**config.mk**
```make
export PLATFORM = ihp-sg13g2
export DESIGN_NAME = mem_access
export DESIGN_NICKNAME = d
export VERILOG_FILES = /design/src/rtl/mem_access.sv
export SDC_FILE = /design/constraint.sdc
export NUM_CORES = 1
export LEC_CHECK = 0
export BUFFER_PORTS_ARGS = -buffer_cell sg13g2_buf_2
export CAP_MARGIN = 20
export CORE_MARGIN = 18
export CORE_UTILIZATION = 44
export DETAILED_ROUTE_END_ITERATION = 6
export PLACE_DENSITY = 0.78
export SLEW_MARGIN = 0
export SYNTH_ARGS = -nofsm -noshare
export SYNTH_HDL_FRONTEND = slang
export SYNTH_SLANG_ARGS = --single-unit
export TNS_END_PERCENT = 50
```
**constraint.sdc**
```tcl
create_clock -name clk -period 3.25 [get_ports clk]
set_input_delay 0.325 -clock clk [delete_from_list [all_inputs] [get_ports clk]]
set_output_delay 0.325 -clock clk [all_outputs]
set_load 0.05 [all_outputs]
```
**src/rtl/mem_access.sv**
```systemverilog
// -----------------------------------------------------------------------------
// mem_access
//
// Memory-access pipeline stage that sits directly after the execute stage.
//
// For loads and stores the execute result is the byte address. An aligned
// access is captured into a request register and driven to the data memory
// through a request/response handshake. The stage holds upstream with
// M_stall_o while the access is in flight. Load data is selected by byte or
// halfword lane and sign- or zero-extended. Every completed instruction then
// lands in a registered result bank for write-back.
//
// A misaligned access never reaches memory. It completes one cycle later
// with M_misalign_o set and the register write suppressed. Any other valid
// instruction passes straight through to the result bank.
//
// Ports
//   clk            clock, all state changes on the rising edge
//   rst_n          synchronous active-low reset
//   E_valid_i      execute-stage instruction valid
//   E_op_load_i    instruction is a load
//   E_op_store_i   instruction is a store
//   E_funct3_i     access size/sign: 000 B, 001 H, 010 W, 100 BU, 101 HU
//   E_valE_i       ALU result (byte address for memory ops)
//   E_rs2_data_i   store data
//   E_rd_i         destination register
//   E_wen_i        register write enable
//   dmem_req_o     memory request, held until dmem_ready_i
//   dmem_we_o      1 = write
//   dmem_addr_o    word-aligned address
//   dmem_wstrb_o   byte strobes (all zero for loads)
//   dmem_wdata_o   lane-replicated store data
//   dmem_ready_i   memory accepts the request this cycle
//   dmem_rvalid_i  read data valid
//   dmem_rdata_i   read word
//   M_stall_o      combinational hold request to upstream
//   M_valid_o      one-cycle pulse per completed instruction
//   M_valE_o       registered execute result / address
//   M_valM_o       registered extended load data (0 for non-loads)
//   M_rd_o         registered destination register
//   M_wen_o        registered write enable
//   M_misalign_o   registered misaligned-access flag
// -----------------------------------------------------------------------------
module mem_access #(
    parameter int XLEN = 32
) (
    input  logic            clk,
    input  logic            rst_n,
    input  logic            E_valid_i,
    input  logic            E_op_load_i,
    input  logic            E_op_store_i,
    input  logic [2:0]      E_funct3_i,
    input  logic [XLEN-1:0] E_valE_i,
    input  logic [XLEN-1:0] E_rs2_data_i,
    input  logic [4:0]      E_rd_i,
    input  logic            E_wen_i,
    output logic            dmem_req_o,
    output logic            dmem_we_o,
    output logic [XLEN-1:0] dmem_addr_o,
    output logic [3:0]      dmem_wstrb_o,
    output logic [XLEN-1:0] dmem_wdata_o,
    input  logic            dmem_ready_i,
    input  logic            dmem_rvalid_i,
    input  logic [XLEN-1:0] dmem_rdata_i,
    output logic            M_stall_o,
    output logic            M_valid_o,
    output logic [XLEN-1:0] M_valE_o,
    output logic [XLEN-1:0] M_valM_o,
    output logic [4:0]      M_rd_o,
    output logic            M_wen_o,
    output logic            M_misalign_o
);

    typedef enum logic [1:0] {
        ST_IDLE = 2'b00,
        ST_REQ  = 2'b01,
        ST_WAIT = 2'b10
    } state_t;

    // -------------------------------------------------------------------------
    // Data formatting helpers
    // -------------------------------------------------------------------------

    // Halfwords must sit on an even byte and words on a word boundary.
    // Size code 11 is not a legal access and is treated like a word.
    function automatic logic is_misaligned(input logic [2:0] funct3,
                                           input logic [1:0] a);
        logic mis;
        case (funct3[1:0])
            2'b00:   mis = 1'b0;
            2'b01:   mis = a[0];
            default: mis = (a != 2'b00);
        endcase
        return mis;
    endfunction

    function automatic logic [3:0] store_strobe(input logic [2:0] funct3,
                                                input logic [1:0] a);
        logic [3:0] strb;
        case (funct3[1:0])
            2'b00:   strb = 4'b0001 << a;
            2'b01:   strb = 4'b0011 << a;
            default: strb = 4'b1111;
        endcase
        return strb;
    endfunction

    // Replicate the store value across all lanes so the strobes alone pick
    // the destination bytes.
    function automatic logic [XLEN-1:0] store_data(input logic [2:0]      funct3,
                                                   input logic [XLEN-1:0] rs2);
        logic [XLEN-1:0] wd;
        case (funct3[1:0])
            2'b00:   wd = {4{rs2[7:0]}};
            2'b01:   wd = {2{rs2[15:0]}};
            default: wd = rs2;
        endcase
        return wd;
    endfunction

    function automatic logic [XLEN-1:0] load_extend(input logic [2:0]      funct3,
                                                    input logic [1:0]      a,
                                                    input logic [XLEN-1:0] rdata);
        logic [7:0]      lane_b;
        logic [15:0]     lane_h;
        logic [XLEN-1:0] res;
        case (a)
            2'b00:   lane_b = rdata[7:0];
            2'b01:   lane_b = rdata[15:8];
            2'b10:   lane_b = rdata[23:16];
            2'b11:   lane_b = rdata[31:24];
            default: lane_b = 8'h00;
        endcase
        lane_h = a[1] ? rdata[31:16] : rdata[15:0];
        case (funct3)
            3'b000:  res = {{24{lane_b[7]}}, lane_b};
            3'b001:  res = {{16{lane_h[15]}}, lane_h};
            3'b100:  res = {24'h000000, lane_b};
            3'b101:  res = {16'h0000, lane_h};
            default: res = rdata;
        endcase
        return res;
    endfunction

    // -------------------------------------------------------------------------
    // State
    // -------------------------------------------------------------------------
    state_t          state_r;
    state_t          state_s;

    logic [XLEN-1:0] addr_r;
    logic [2:0]      funct3_r;
    logic [XLEN-1:0] wdata_r;
    logic [3:0]      wstrb_r;
    logic [4:0]      rd_r;
    logic            wen_r;
    logic            store_r;
    logic            req_r;

    logic            m_valid_r;
    logic [XLEN-1:0] m_vale_r;
    logic [XLEN-1:0] m_valm_r;
    logic [4:0]      m_rd_r;
    logic            m_wen_r;
    logic            m_misalign_r;

    // -------------------------------------------------------------------------
    // Instruction decode
    // -------------------------------------------------------------------------
    logic is_mem_s;
    logic is_store_s;
    logic misalign_s;

    // A request with both op bits set is handled as a load.
    assign is_mem_s   = E_op_load_i | E_op_store_i;
    assign is_store_s = E_op_store_i & ~E_op_load_i;
    assign misalign_s = is_mem_s & is_misaligned(E_funct3_i, E_valE_i[1:0]);

    // -------------------------------------------------------------------------
    // Next-state, capture, stall and result-load decisions
    // -------------------------------------------------------------------------
    logic            cap_s;
    logic            stall_s;
    logic            res_load_s;
    logic [XLEN-1:0] res_vale_s;
    logic [XLEN-1:0] res_valm_s;
    logic [4:0]      res_rd_s;
    logic            res_wen_s;
    logic            res_misalign_s;

    // FSM next state plus everything that depends on it
    always_comb begin
        state_s        = state_r;
        cap_s          = 1'b0;
        stall_s        = 1'b0;
        res_load_s     = 1'b0;
        res_vale_s     = E_valE_i;
        res_valm_s     = {XLEN{1'b0}};
        res_rd_s       = E_rd_i;
        res_wen_s      = E_wen_i;
        res_misalign_s = 1'b0;
        case (state_r)
            ST_IDLE: begin
                if (E_valid_i) begin
                    if (!is_mem_s) begin
                        res_load_s = 1'b1;
                    end else if (misalign_s) begin
                        res_load_s     = 1'b1;
                        res_wen_s      = 1'b0;
                        res_misalign_s = 1'b1;
                    end else begin
                        cap_s   = 1'b1;
                        stall_s = 1'b1;
                        state_s = ST_REQ;
                    end
                end else begin
                    state_s = ST_IDLE;
                end
            end
            ST_REQ: begin
                // Any read-valid seen while the request is still pending is
                // stale and deliberately ignored here.
                if (dmem_ready_i) begin
                    if (store_r) begin
                        res_load_s = 1'b1;
                        res_vale_s = addr_r;
                        res_rd_s   = rd_r;
                        res_wen_s  = wen_r;
                        state_s    = ST_IDLE;
                    end else begin
                        stall_s = 1'b1;
                        state_s = ST_WAIT;
                    end
                end else begin
                    stall_s = 1'b1;
                    state_s = ST_REQ;
                end
            end
            ST_WAIT: begin
                if (dmem_rvalid_i) begin
                    res_load_s = 1'b1;
                    res_vale_s = addr_r;
                    res_valm_s = load_extend(funct3_r, addr_r[1:0], dmem_rdata_i);
                    res_rd_s   = rd_r;
                    res_wen_s  = wen_r;
                    state_s    = ST_IDLE;
                end else begin
                    stall_s = 1'b1;
                    state_s = ST_WAIT;
                end
            end
            default: begin
                state_s = ST_IDLE;
            end
        endcase
    end

    // FSM state register
    always_ff @(posedge clk) begin
        if (!rst_n) begin
            state_r <= ST_IDLE;
        end else begin
            state_r <= state_s;
        end
    end

    // Request register: captured once on accept and then held stable for
    // the whole handshake
    always_ff @(posedge clk) begin
        if (!rst_n) begin
            addr_r   <= {XLEN{1'b0}};
            funct3_r <= 3'b000;
            wdata_r  <= {XLEN{1'b0}};
            wstrb_r  <= 4'b0000;
            rd_r     <= 5'd0;
            wen_r    <= 1'b0;
            store_r  <= 1'b0;
        end else if (cap_s) begin
            addr_r   <= E_valE_i;
            funct3_r <= E_funct3_i;
            wdata_r  <= store_data(E_funct3_i, E_rs2_data_i);
            wstrb_r  <= is_store_s ? store_strobe(E_funct3_i, E_valE_i[1:0]) : 4'b0000;
            rd_r     <= E_rd_i;
            wen_r    <= E_wen_i;
            store_r  <= is_store_s;
        end else begin
            addr_r   <= addr_r;
            funct3_r <= funct3_r;
            wdata_r  <= wdata_r;
            wstrb_r  <= wstrb_r;
            rd_r     <= rd_r;
            wen_r    <= wen_r;
            store_r  <= store_r;
        end
    end

    // Request strobe, registered from the next state so it mirrors REQ exactly
    always_ff @(posedge clk) begin
        if (!rst_n) begin
            req_r <= 1'b0;
        end else begin
            req_r <= (state_s == ST_REQ);
        end
    end

    // Result register; payload fields hold between completions, valid pulses
    always_ff @(posedge clk) begin
        if (!rst_n) begin
            m_valid_r    <= 1'b0;
            m_vale_r     <= {XLEN{1'b0}};
            m_valm_r     <= {XLEN{1'b0}};
            m_rd_r       <= 5'd0;
            m_wen_r      <= 1'b0;
            m_misalign_r <= 1'b0;
        end else begin
            m_valid_r <= res_load_s;
            if (res_load_s) begin
                m_vale_r     <= res_vale_s;
                m_valm_r     <= res_valm_s;
                m_rd_r       <= res_rd_s;
                m_wen_r      <= res_wen_s;
                m_misalign_r <= res_misalign_s;
            end
        end
    end

    // -------------------------------------------------------------------------
    // Outputs
    // -------------------------------------------------------------------------
    assign dmem_req_o   = req_r;
    assign dmem_we_o    = store_r;
    assign dmem_addr_o  = {addr_r[XLEN-1:2], 2'b00};
    assign dmem_wstrb_o = wstrb_r;
    assign dmem_wdata_o = wdata_r;

    // Stall is masked while reset is asserted so upstream never sees a hold
    // coming from pre-reset state.
    assign M_stall_o    = stall_s & rst_n;

    assign M_valid_o    = m_valid_r;
    assign M_valE_o     = m_vale_r;
    assign M_valM_o     = m_valm_r;
    assign M_rd_o       = m_rd_r;
    assign M_wen_o      = m_wen_r;
    assign M_misalign_o = m_misalign_r;

endmodule

```
==> impl_metrics.csv, run 1 <==
group,metric,value,unit
status,run_status,"finished with violations",
status,violations,"max-fanout violations",
synth,post_synth_xor_area_fraction,0,%
sta,finalMaxSlewViolations,0,
floorplan,n_tap_cell,0,
sta,timing_worst_slew_pin_value,0.5210,ns
sta,grt_setup_unrepaired,"false",
clock_tree,clockBufferDepth,3,
cells_and_area,regArea,7446,sq um
critical_path,crit-reg2reg-launch,"state_r[0]",
clock_tree,cts.sink_count,152,
clock_tree,cts.clk_slew.worst_paths,0.03,ns
power,power.total,5289,uW
sta,clock-skew-final,0.003757,ns
clock_tree,cts_tree,"done",
synth,synth.ff_latch_count,152,
sta,timing.final.ws_setup,1.344,ns
synth,post_synthesis_share_of_cell_area_spent_on_and_or_nand_and_nor_gates,17.61,%
placed_design,io_buffers,252,
sta,finalHoldViolations,0,
sta,drv_fanout,1,
floorplan,floorplan.rows,47,
detailed_routing,drt-wirelength-per-cell,25.89,um
placed_design,gp_congestion,0.5674,
critical_path,cp_data_required_time,3.50,ns
clock_tree,worstSkewPairLatency,0.36,ns
clock_tree,cts.root.buffer_cell,"buf_8",
power,irDropWorstVdd,3.946,mV
synth,synthDistinctLibCells,32,
grt,grt_pass1_wl,49410,um
grt,antenna_violations_before_repair,0,
synth,yosys.area.top_type,"dfrbpq_1",
grt,number_of_global_route_vias_before_repair,7075,
grt,largest_net_degree_at_the_start_of_global_routing,17,
floorplan,dieWidth,215.7,um
synth,cell_with_the_most_instances_after_synthesis,"dfrbpq_1",
min_path,hold_path_class,"primary input to flip-flop",
cells_and_area,final_nets,1395,
synth,post_synth_inst_count,848,
critical_path,timing.critical_path.fanout_max,8,
synth,yosys_warnings,1,
critical_path,ff_to_ff_setup_slack,1.34,ns
clock_tree,post-cts-setup-buffers,0,
clock_tree,inserted_clock_buffers,49,
synth,synth-compound-area-share,14.97,%
sta,max_clock_freq,524.7,MHz
critical_path,reg2reg_depth,8,
clock_tree,ctsResizeCount,0,
floorplan,die_y,215.7,um
floorplan,die_area,46510,sq um
synth,ys.flop_type,"dfrbpq_1",
detailed_routing,route.detailed.vias_per_inst,5.301,
synth,synth_commonest_cells,"152 x dfrbpq_1, 126 x nand2_1, 76 x a21oi_1",
run,max-cap-violations,0,
synth,synth_largest_type_area_fraction,52.44,%
placed_design,pre_cts_slack,1.259,ns
critical_path,worstSetupEndpoint,"M_valE_o[20]",
detailed_routing,drt_first_iter_violations,269,
min_path,timing.hold.worst_path_depth,3,
cells_and_area,diodes,0,
clock_tree,cts_hold_repair.buffers,0,
sta,min_period,1.906,ns
grt,grt_util_all_layers,9.319,%
synth,area_contributors_post_synth,"dfrbpq_1 52%, mux2_1 7.0%, nand2_1 6.4%",
critical_path,reg2reg_to,"M_valE_o[20]",
cells_and_area,final_layout_size_suffix_gt1_share,23.89,%
critical_path,cp-startpoint,"state_r[0]",
cells_and_area,area_growth_syn_to_layout,32.11,%
synth,yosysSeqAreaShare,52.44,%
critical_path,worstSetupEndpointType,"flip-flop",
detailed_routing,drcViolationCount,0,
grt,grt-ovfl-total,0,
power,power.leakage,0.9303,uW
power,p_per_area,281.9,nW/um^2
clock_tree,htree_num_levels,5,
synth,postSynthAreaPerCell,16.75,sq um
placed_design,place.detailed.hpwl,27240,um
floorplan,floorplan.initialDensity,44.65,%
synth,synth.cell_area,14200,sq um
floorplan,io_pins,255,
cells_and_area,multi_input_area,5625,sq um
detailed_routing,detailroute.via_count,6833,
sta,finalSetupViolCount,0,
detailed_routing,drtPass1Iterations,4,
floorplan,coreArea,31810,sq um
cells_and_area,fill_cells,1726,
sta,min_period_over_period,58.64,%
detailed_routing,drt_antenna_net_count,0,
detailed_routing,routed_wirelength,33370,um
critical_path,setup.worst_path.class,"flip-flop to flip-flop",
sta,worst_hold_margin,0.1351,ns
critical_path,crit_arrival,2.15,ns
sta,total_negative_setup_slacks,0,ns
sta,slew_headroom,79.22,%
synth,synth_comb_area_leader,"simple AND/OR/NAND/NOR gates",
synth,synthMuxAreaShare,7.027,%
critical_path,cp-start-kind,"flip-flop",
[per-layer routing]
layer,vias up,track usage (%),share of wire (%),routed length (um)
Metal5,-,0,0.081,27
Metal2,3056,23.17,55,18220
Metal1,3670,-,-,-
Metal4,3,0.2279,2.0,651
Metal3,104,14.77,43,14470
[per-stage QoR]
stage | area [sq um] | instances | util, %
global placement | 17210 | 1232 | 54.12
CTS | 18760 | 1289 | 58.98
finish | 18760 | 1289 | 58.98
global route | 18760 | 1289 | 58.98
detailed placement | 17210 | 1232 | 54.12
floorplan | 15300 | 1000 | -
[placed cells by master (no fill, tap or decap)]
| cell type | Yosys | layout |
|---|---|---|
| or3_1 | 1 | 1 |
| nor2b_1 | 60 | 60 |
| nor3_1 | 12 | 12 |
| tiehi | 1 | 152 |
| a21oi_1 | 76 | 76 |
| a21o_1 | 55 | 55 |
| or4_1 | 1 | 1 |
| o21ai_1 | 57 | 57 |
| nand2_1 | 126 | 126 |
| nor2_2 | 1 | 1 |
| a22oi_1 | 19 | 19 |
| buf_1 | 67 | 79 |
| nand2b_1 | 2 | 2 |
| tielo | 1 | 2 |
| buf_2 | 15 | 252 |
| nor4_2 | 1 | 1 |
| or2_1 | 4 | 4 |
| buf_16 | 0 | 16 |
| and2_1 | 2 | 2 |
| nor4_1 | 1 | 1 |
| a21oi_2 | 1 | 1 |
| inv_2 | 1 | 1 |
| nand4_1 | 1 | 1 |
| nor3_2 | 1 | 1 |
| nand3b_1 | 2 | 2 |
| nand2_2 | 2 | 2 |
| nor2_1 | 31 | 31 |
| dfrbpq_1 | 152 | 152 |
| inv_1 | 29 | 37 |
| buf_8 | 9 | 33 |
| mux2_1 | 55 | 55 |
| nand3_1 | 54 | 54 |
[kinds of logic (layout without fill, tap and decap cells)]
group	count (synthesis)	count (layout)
compound gates	208	208
buf+inv	129	418
flops	152	152
mux	55	55
other cells	2	154
simple gates	302	302
[cell type report]
cell class,instances,share of cell area (%)
inverter,30,0.8801
multi-input combinational,565,29.98
clock buffer,49,8.017
timing repair buffer,331,15.24
tie,154,5.957
clock inverter,8,0.2321
sequential,152,39.69
[sequential cells by signal, summed over array words and instances (netlist names)]
signal        count
M_valE_o         32
dmem_we_o         1
rd_r              5
M_rd_o            5
addr_r           32
funct3_r          3
wen_r             1
dmem_wdata_o     32
M_valM_o         32
M_misalign_o      1
M_wen_o           1
M_valid_o         1
dmem_wstrb_o      4
state_r           2
[power by group]
part / total (uW) / internal [uW] / switching (uW)
registers: 2680 / 2640 / 32.1
logic: 507 / 177 / 330
clock network: 2100 / 1460 / 639
total: 5290 / 4290 / 1000
[worst max-delay path: stages, from the launching register on]
cell and delay (ns):
dfrbpq_1 0.24, nand2b_1 0.15, o21ai_1 0.29, buf_1 0.23, buf_1 0.23, buf_1 0.27
mux2_1 0.21, nor2b_1 0.07, a21o_1 0.11
[worst min-delay path by stage]
stage                    start         endpoint  slack [ns]
6_report         E_funct3_i[2]      funct3_r[2]        0.14
5_1_grt              E_rd_i[2]          rd_r[2]        0.11
4_1_cts           E_valE_i[18]       addr_r[18]        0.11
3_5_place_dp   dmem_wdata_o[4]  dmem_wdata_o[4]        0.28
3_3_place_gp   dmem_wdata_o[4]  dmem_wdata_o[4]        0.27
2_1_floorplan      funct3_r[2]      funct3_r[2]        0.28
Note: power is estimated with default switching activity, not from simulation.
==> inputs of run 2 (changes only) <==
Clock period 3.25 ns to 2 ns, I/O delays scaled along.
==> run 2 against run 1 <==
The flow still finishes with violations (max-fanout violations). Flip-flop and latch count did not move. Via count rose by 3.6%. Cell area rose by 2.3%. Clock-buffer cell count did not move. Power rose by 64%. Register-to-register slack got worse by 1.0 ns. Sequential power rose by 62%. First-iteration DRC count rose by 15%. Sequential share of layout area fell by 0.90 points. Critical path type unchanged. Critical path depth fell by 1.
==> impl_metrics.csv, run 2 (same netlist as run 1, synthesis figures left out) <==
group,metric,value,unit
sta,timing_worst_slew_pin_value,0.4797,ns
detailed_routing,route.detailed.vias_per_inst,5.384,
cells_and_area,layout.cells.most_common,"buf_2",
sta,clock-skew-final,0.006913,ns
floorplan,die_area,46510,sq um
grt,grt_pass1_wl,51140,um
sta,finalSetupViolCount,0,
floorplan,coreArea,31810,sq um
placed_design,pre_cts_slack,0.3383,ns
critical_path,worstSetupEndpoint,"M_valE_o[12]",
critical_path,timing.critical_path.fanout_max,8,
grt,metal4_usage,0.07596,%
floorplan,io_pins,255,
cells_and_area,final_design_area_no_fill,19200,sq um
detailed_routing,metal4WireLength,440,um
cells_and_area,final_layout_size_suffix_gt1_share,24.11,%
placed_design,io_buffers,252,
detailed_routing,drt_antenna_net_count,0,
clock_tree,cts_tree,"done",
critical_path,cp-startpoint,"state_r[0]",
critical_path,crit_arrival,1.95,ns
cells_and_area,final_nets,1421,
floorplan,floorplan.initialDensity,44.65,%
power,p_per_area,451.0,nW/um^2
floorplan,n_tap_cell,0,
clock_tree,clockBufferDepth,3,
sta,finalHoldViolations,0,
sta,timing.final.ws_setup,0.3051,ns
grt,use_metal2,24.06,%
detailed_routing,drcViolationCount,0,
sta,min_period_over_period,84.75,%
grt,grt_most_used_layer,"Metal2",
sta,worst_hold_margin,0.01359,ns
critical_path,ff_to_ff_setup_slack,0.31,ns
critical_path,cp-start-kind,"flip-flop",
cells_and_area,area_growth_syn_to_layout,35.17,%
status,violations,"max-fanout violations",
detailed_routing,drt_first_iter_violations,309,
sta,slew_headroom,80.87,%
critical_path,cp_data_required_time,2.25,ns
detailed_routing,wl_metal2,18950,um
cells_and_area,diodes,0,
critical_path,reg2reg_to,"M_valE_o[12]",
grt,number_of_global_route_vias_before_repair,7407,
clock_tree,cts.clk_slew.worst_paths,0.03,ns
grt,largest_net_degree_at_the_start_of_global_routing,17,
cells_and_area,mostFrequentLayoutCells,"257 x buf_2, 152 x dfrbpq_1, 152 x tiehi, 126 x nand2_1, 77 x buf_1",
clock_tree,cts.sink_count,152,
floorplan,floorplan.rows,47,
grt,grt_util_all_layers,9.630,%
floorplan,dieWidth,215.7,um
grt,grt-ovfl-total,0,
power,power.leakage,0.9186,uW
floorplan,die_y,215.7,um
grt,metal3_usage,15.29,%
power,irDropWorstVdd,13.53,mV
placed_design,placed_area,17340,sq um
critical_path,reg2reg_depth,7,
sta,min_period,1.695,ns
critical_path,setup.worst_path.class,"flip-flop to flip-flop",
clock_tree,worstSkewPairLatency,0.37,ns
sta,grt_setup_unrepaired,"false",
sta,total_negative_setup_slacks,0,ns
min_path,hold_path_class,"primary input to flip-flop",
status,run_status,"finished with violations",
critical_path,crit-reg2reg-launch,"state_r[0]",
detailed_routing,drtPass1Iterations,4,
detailed_routing,drt-wirelength-per-cell,26.23,um
grt,antenna_violations_before_repair,0,
clock_tree,inserted_clock_buffers,49,
placed_design,gp_congestion,0.5648,
placed_design,place.detailed.hpwl,27530,um
detailed_routing,routed_wirelength,34500,um
detailed_routing,wl_metal3,15090,um
sta,max_clock_freq,590.0,MHz
clock_tree,post-cts-setup-buffers,0,
run,max-cap-violations,0,
detailed_routing,detailroute.via_count,7080,
sta,finalMaxSlewViolations,0,
clock_tree,htree_num_levels,5,
critical_path,worstSetupEndpointType,"flip-flop",
sta,drv_fanout,1,
clock_tree,cts.root.buffer_cell,"buf_8",
==> run 2: cell types whose count changed in the layout (fill, tap and decap cells not counted) <==
cell | before | now
dlygate4sd3_1 | 0 | 19
buf_8 | 33 | 37
buf_2 | 252 | 257
buf_1 | 79 | 77
==> run 2: how the worst min path moves through the flow <==
stage                      end             from  cells after the start  slack (ns)
2_1_floorplan      funct3_r[2]      funct3_r[2]                      2        0.28
3_3_place_gp   dmem_wdata_o[4]  dmem_wdata_o[4]                      2        0.27
3_5_place_dp   dmem_wdata_o[1]  dmem_wdata_o[1]                      2        0.28
4_1_cts                rd_r[4]        E_rd_i[4]                      3     0.00007
5_1_grt                rd_r[0]        E_rd_i[0]                      3       0.001
6_report            addr_r[29]     E_valE_i[29]                      3        0.01
==> run 2: final cells by class <==
| type | instances | area (sq um) |
|---|---|---|
| Clock buffer | 49 | 1504 |
| Clock inverter | 8 | 43.55 |
| Fill cell | 1667 | 12610 |
| Inverter | 30 | 165.1 |
| Multi-Input combinational cell | 565 | 5625 |
| Sequential cell | 152 | 7446 |
| Tie cell | 154 | 1118 |
| Timing Repair Buffer | 357 | 3295 |
==> run 2: layer usage <==
layer / up-vias / part of all wire, %
Metal1: 3727 / -
Metal2: 3244 / 55
Metal3: 105 / 44
Metal4: 4 / 1.3
Metal5: - / 0.058
==> run 2: power by group <==
part / switching [uW] / internal, uW
clock network: 1060 / 2380
registers: 56.3 / 4300
logic: 548 / 318
total: 1660 / 7000
==> run 2: repair_timing <==
action	4_1_cts	5_1_grt
hold buffers	16	3
hold endpoints to repair	16	3
gates resized for setup	0	0
endpoints found under the setup margin	0	0
==> run 2: metrics by stage <==
step | cells | power [uW] | util [%]
floorplan | 1000 | 4944 | -
global placement | 1239 | 5211 | 54.51
detailed placement | 1239 | 5224 | 54.51
CTS | 1312 | 8685 | 60.20
global route | 1315 | 8915 | 60.35
finish | 1315 | 8657 | 60.35
==> run 2: critical path, stage by stage (launching register included) <==
cell and delay (ns):
dfrbpq_1 0.23, nand2b_1 0.14, o21ai_1 0.36, a22oi_1 0.39, buf_8 0.17, buf_2 0.11, nor2b_1 0.10, a21o_1 0.09
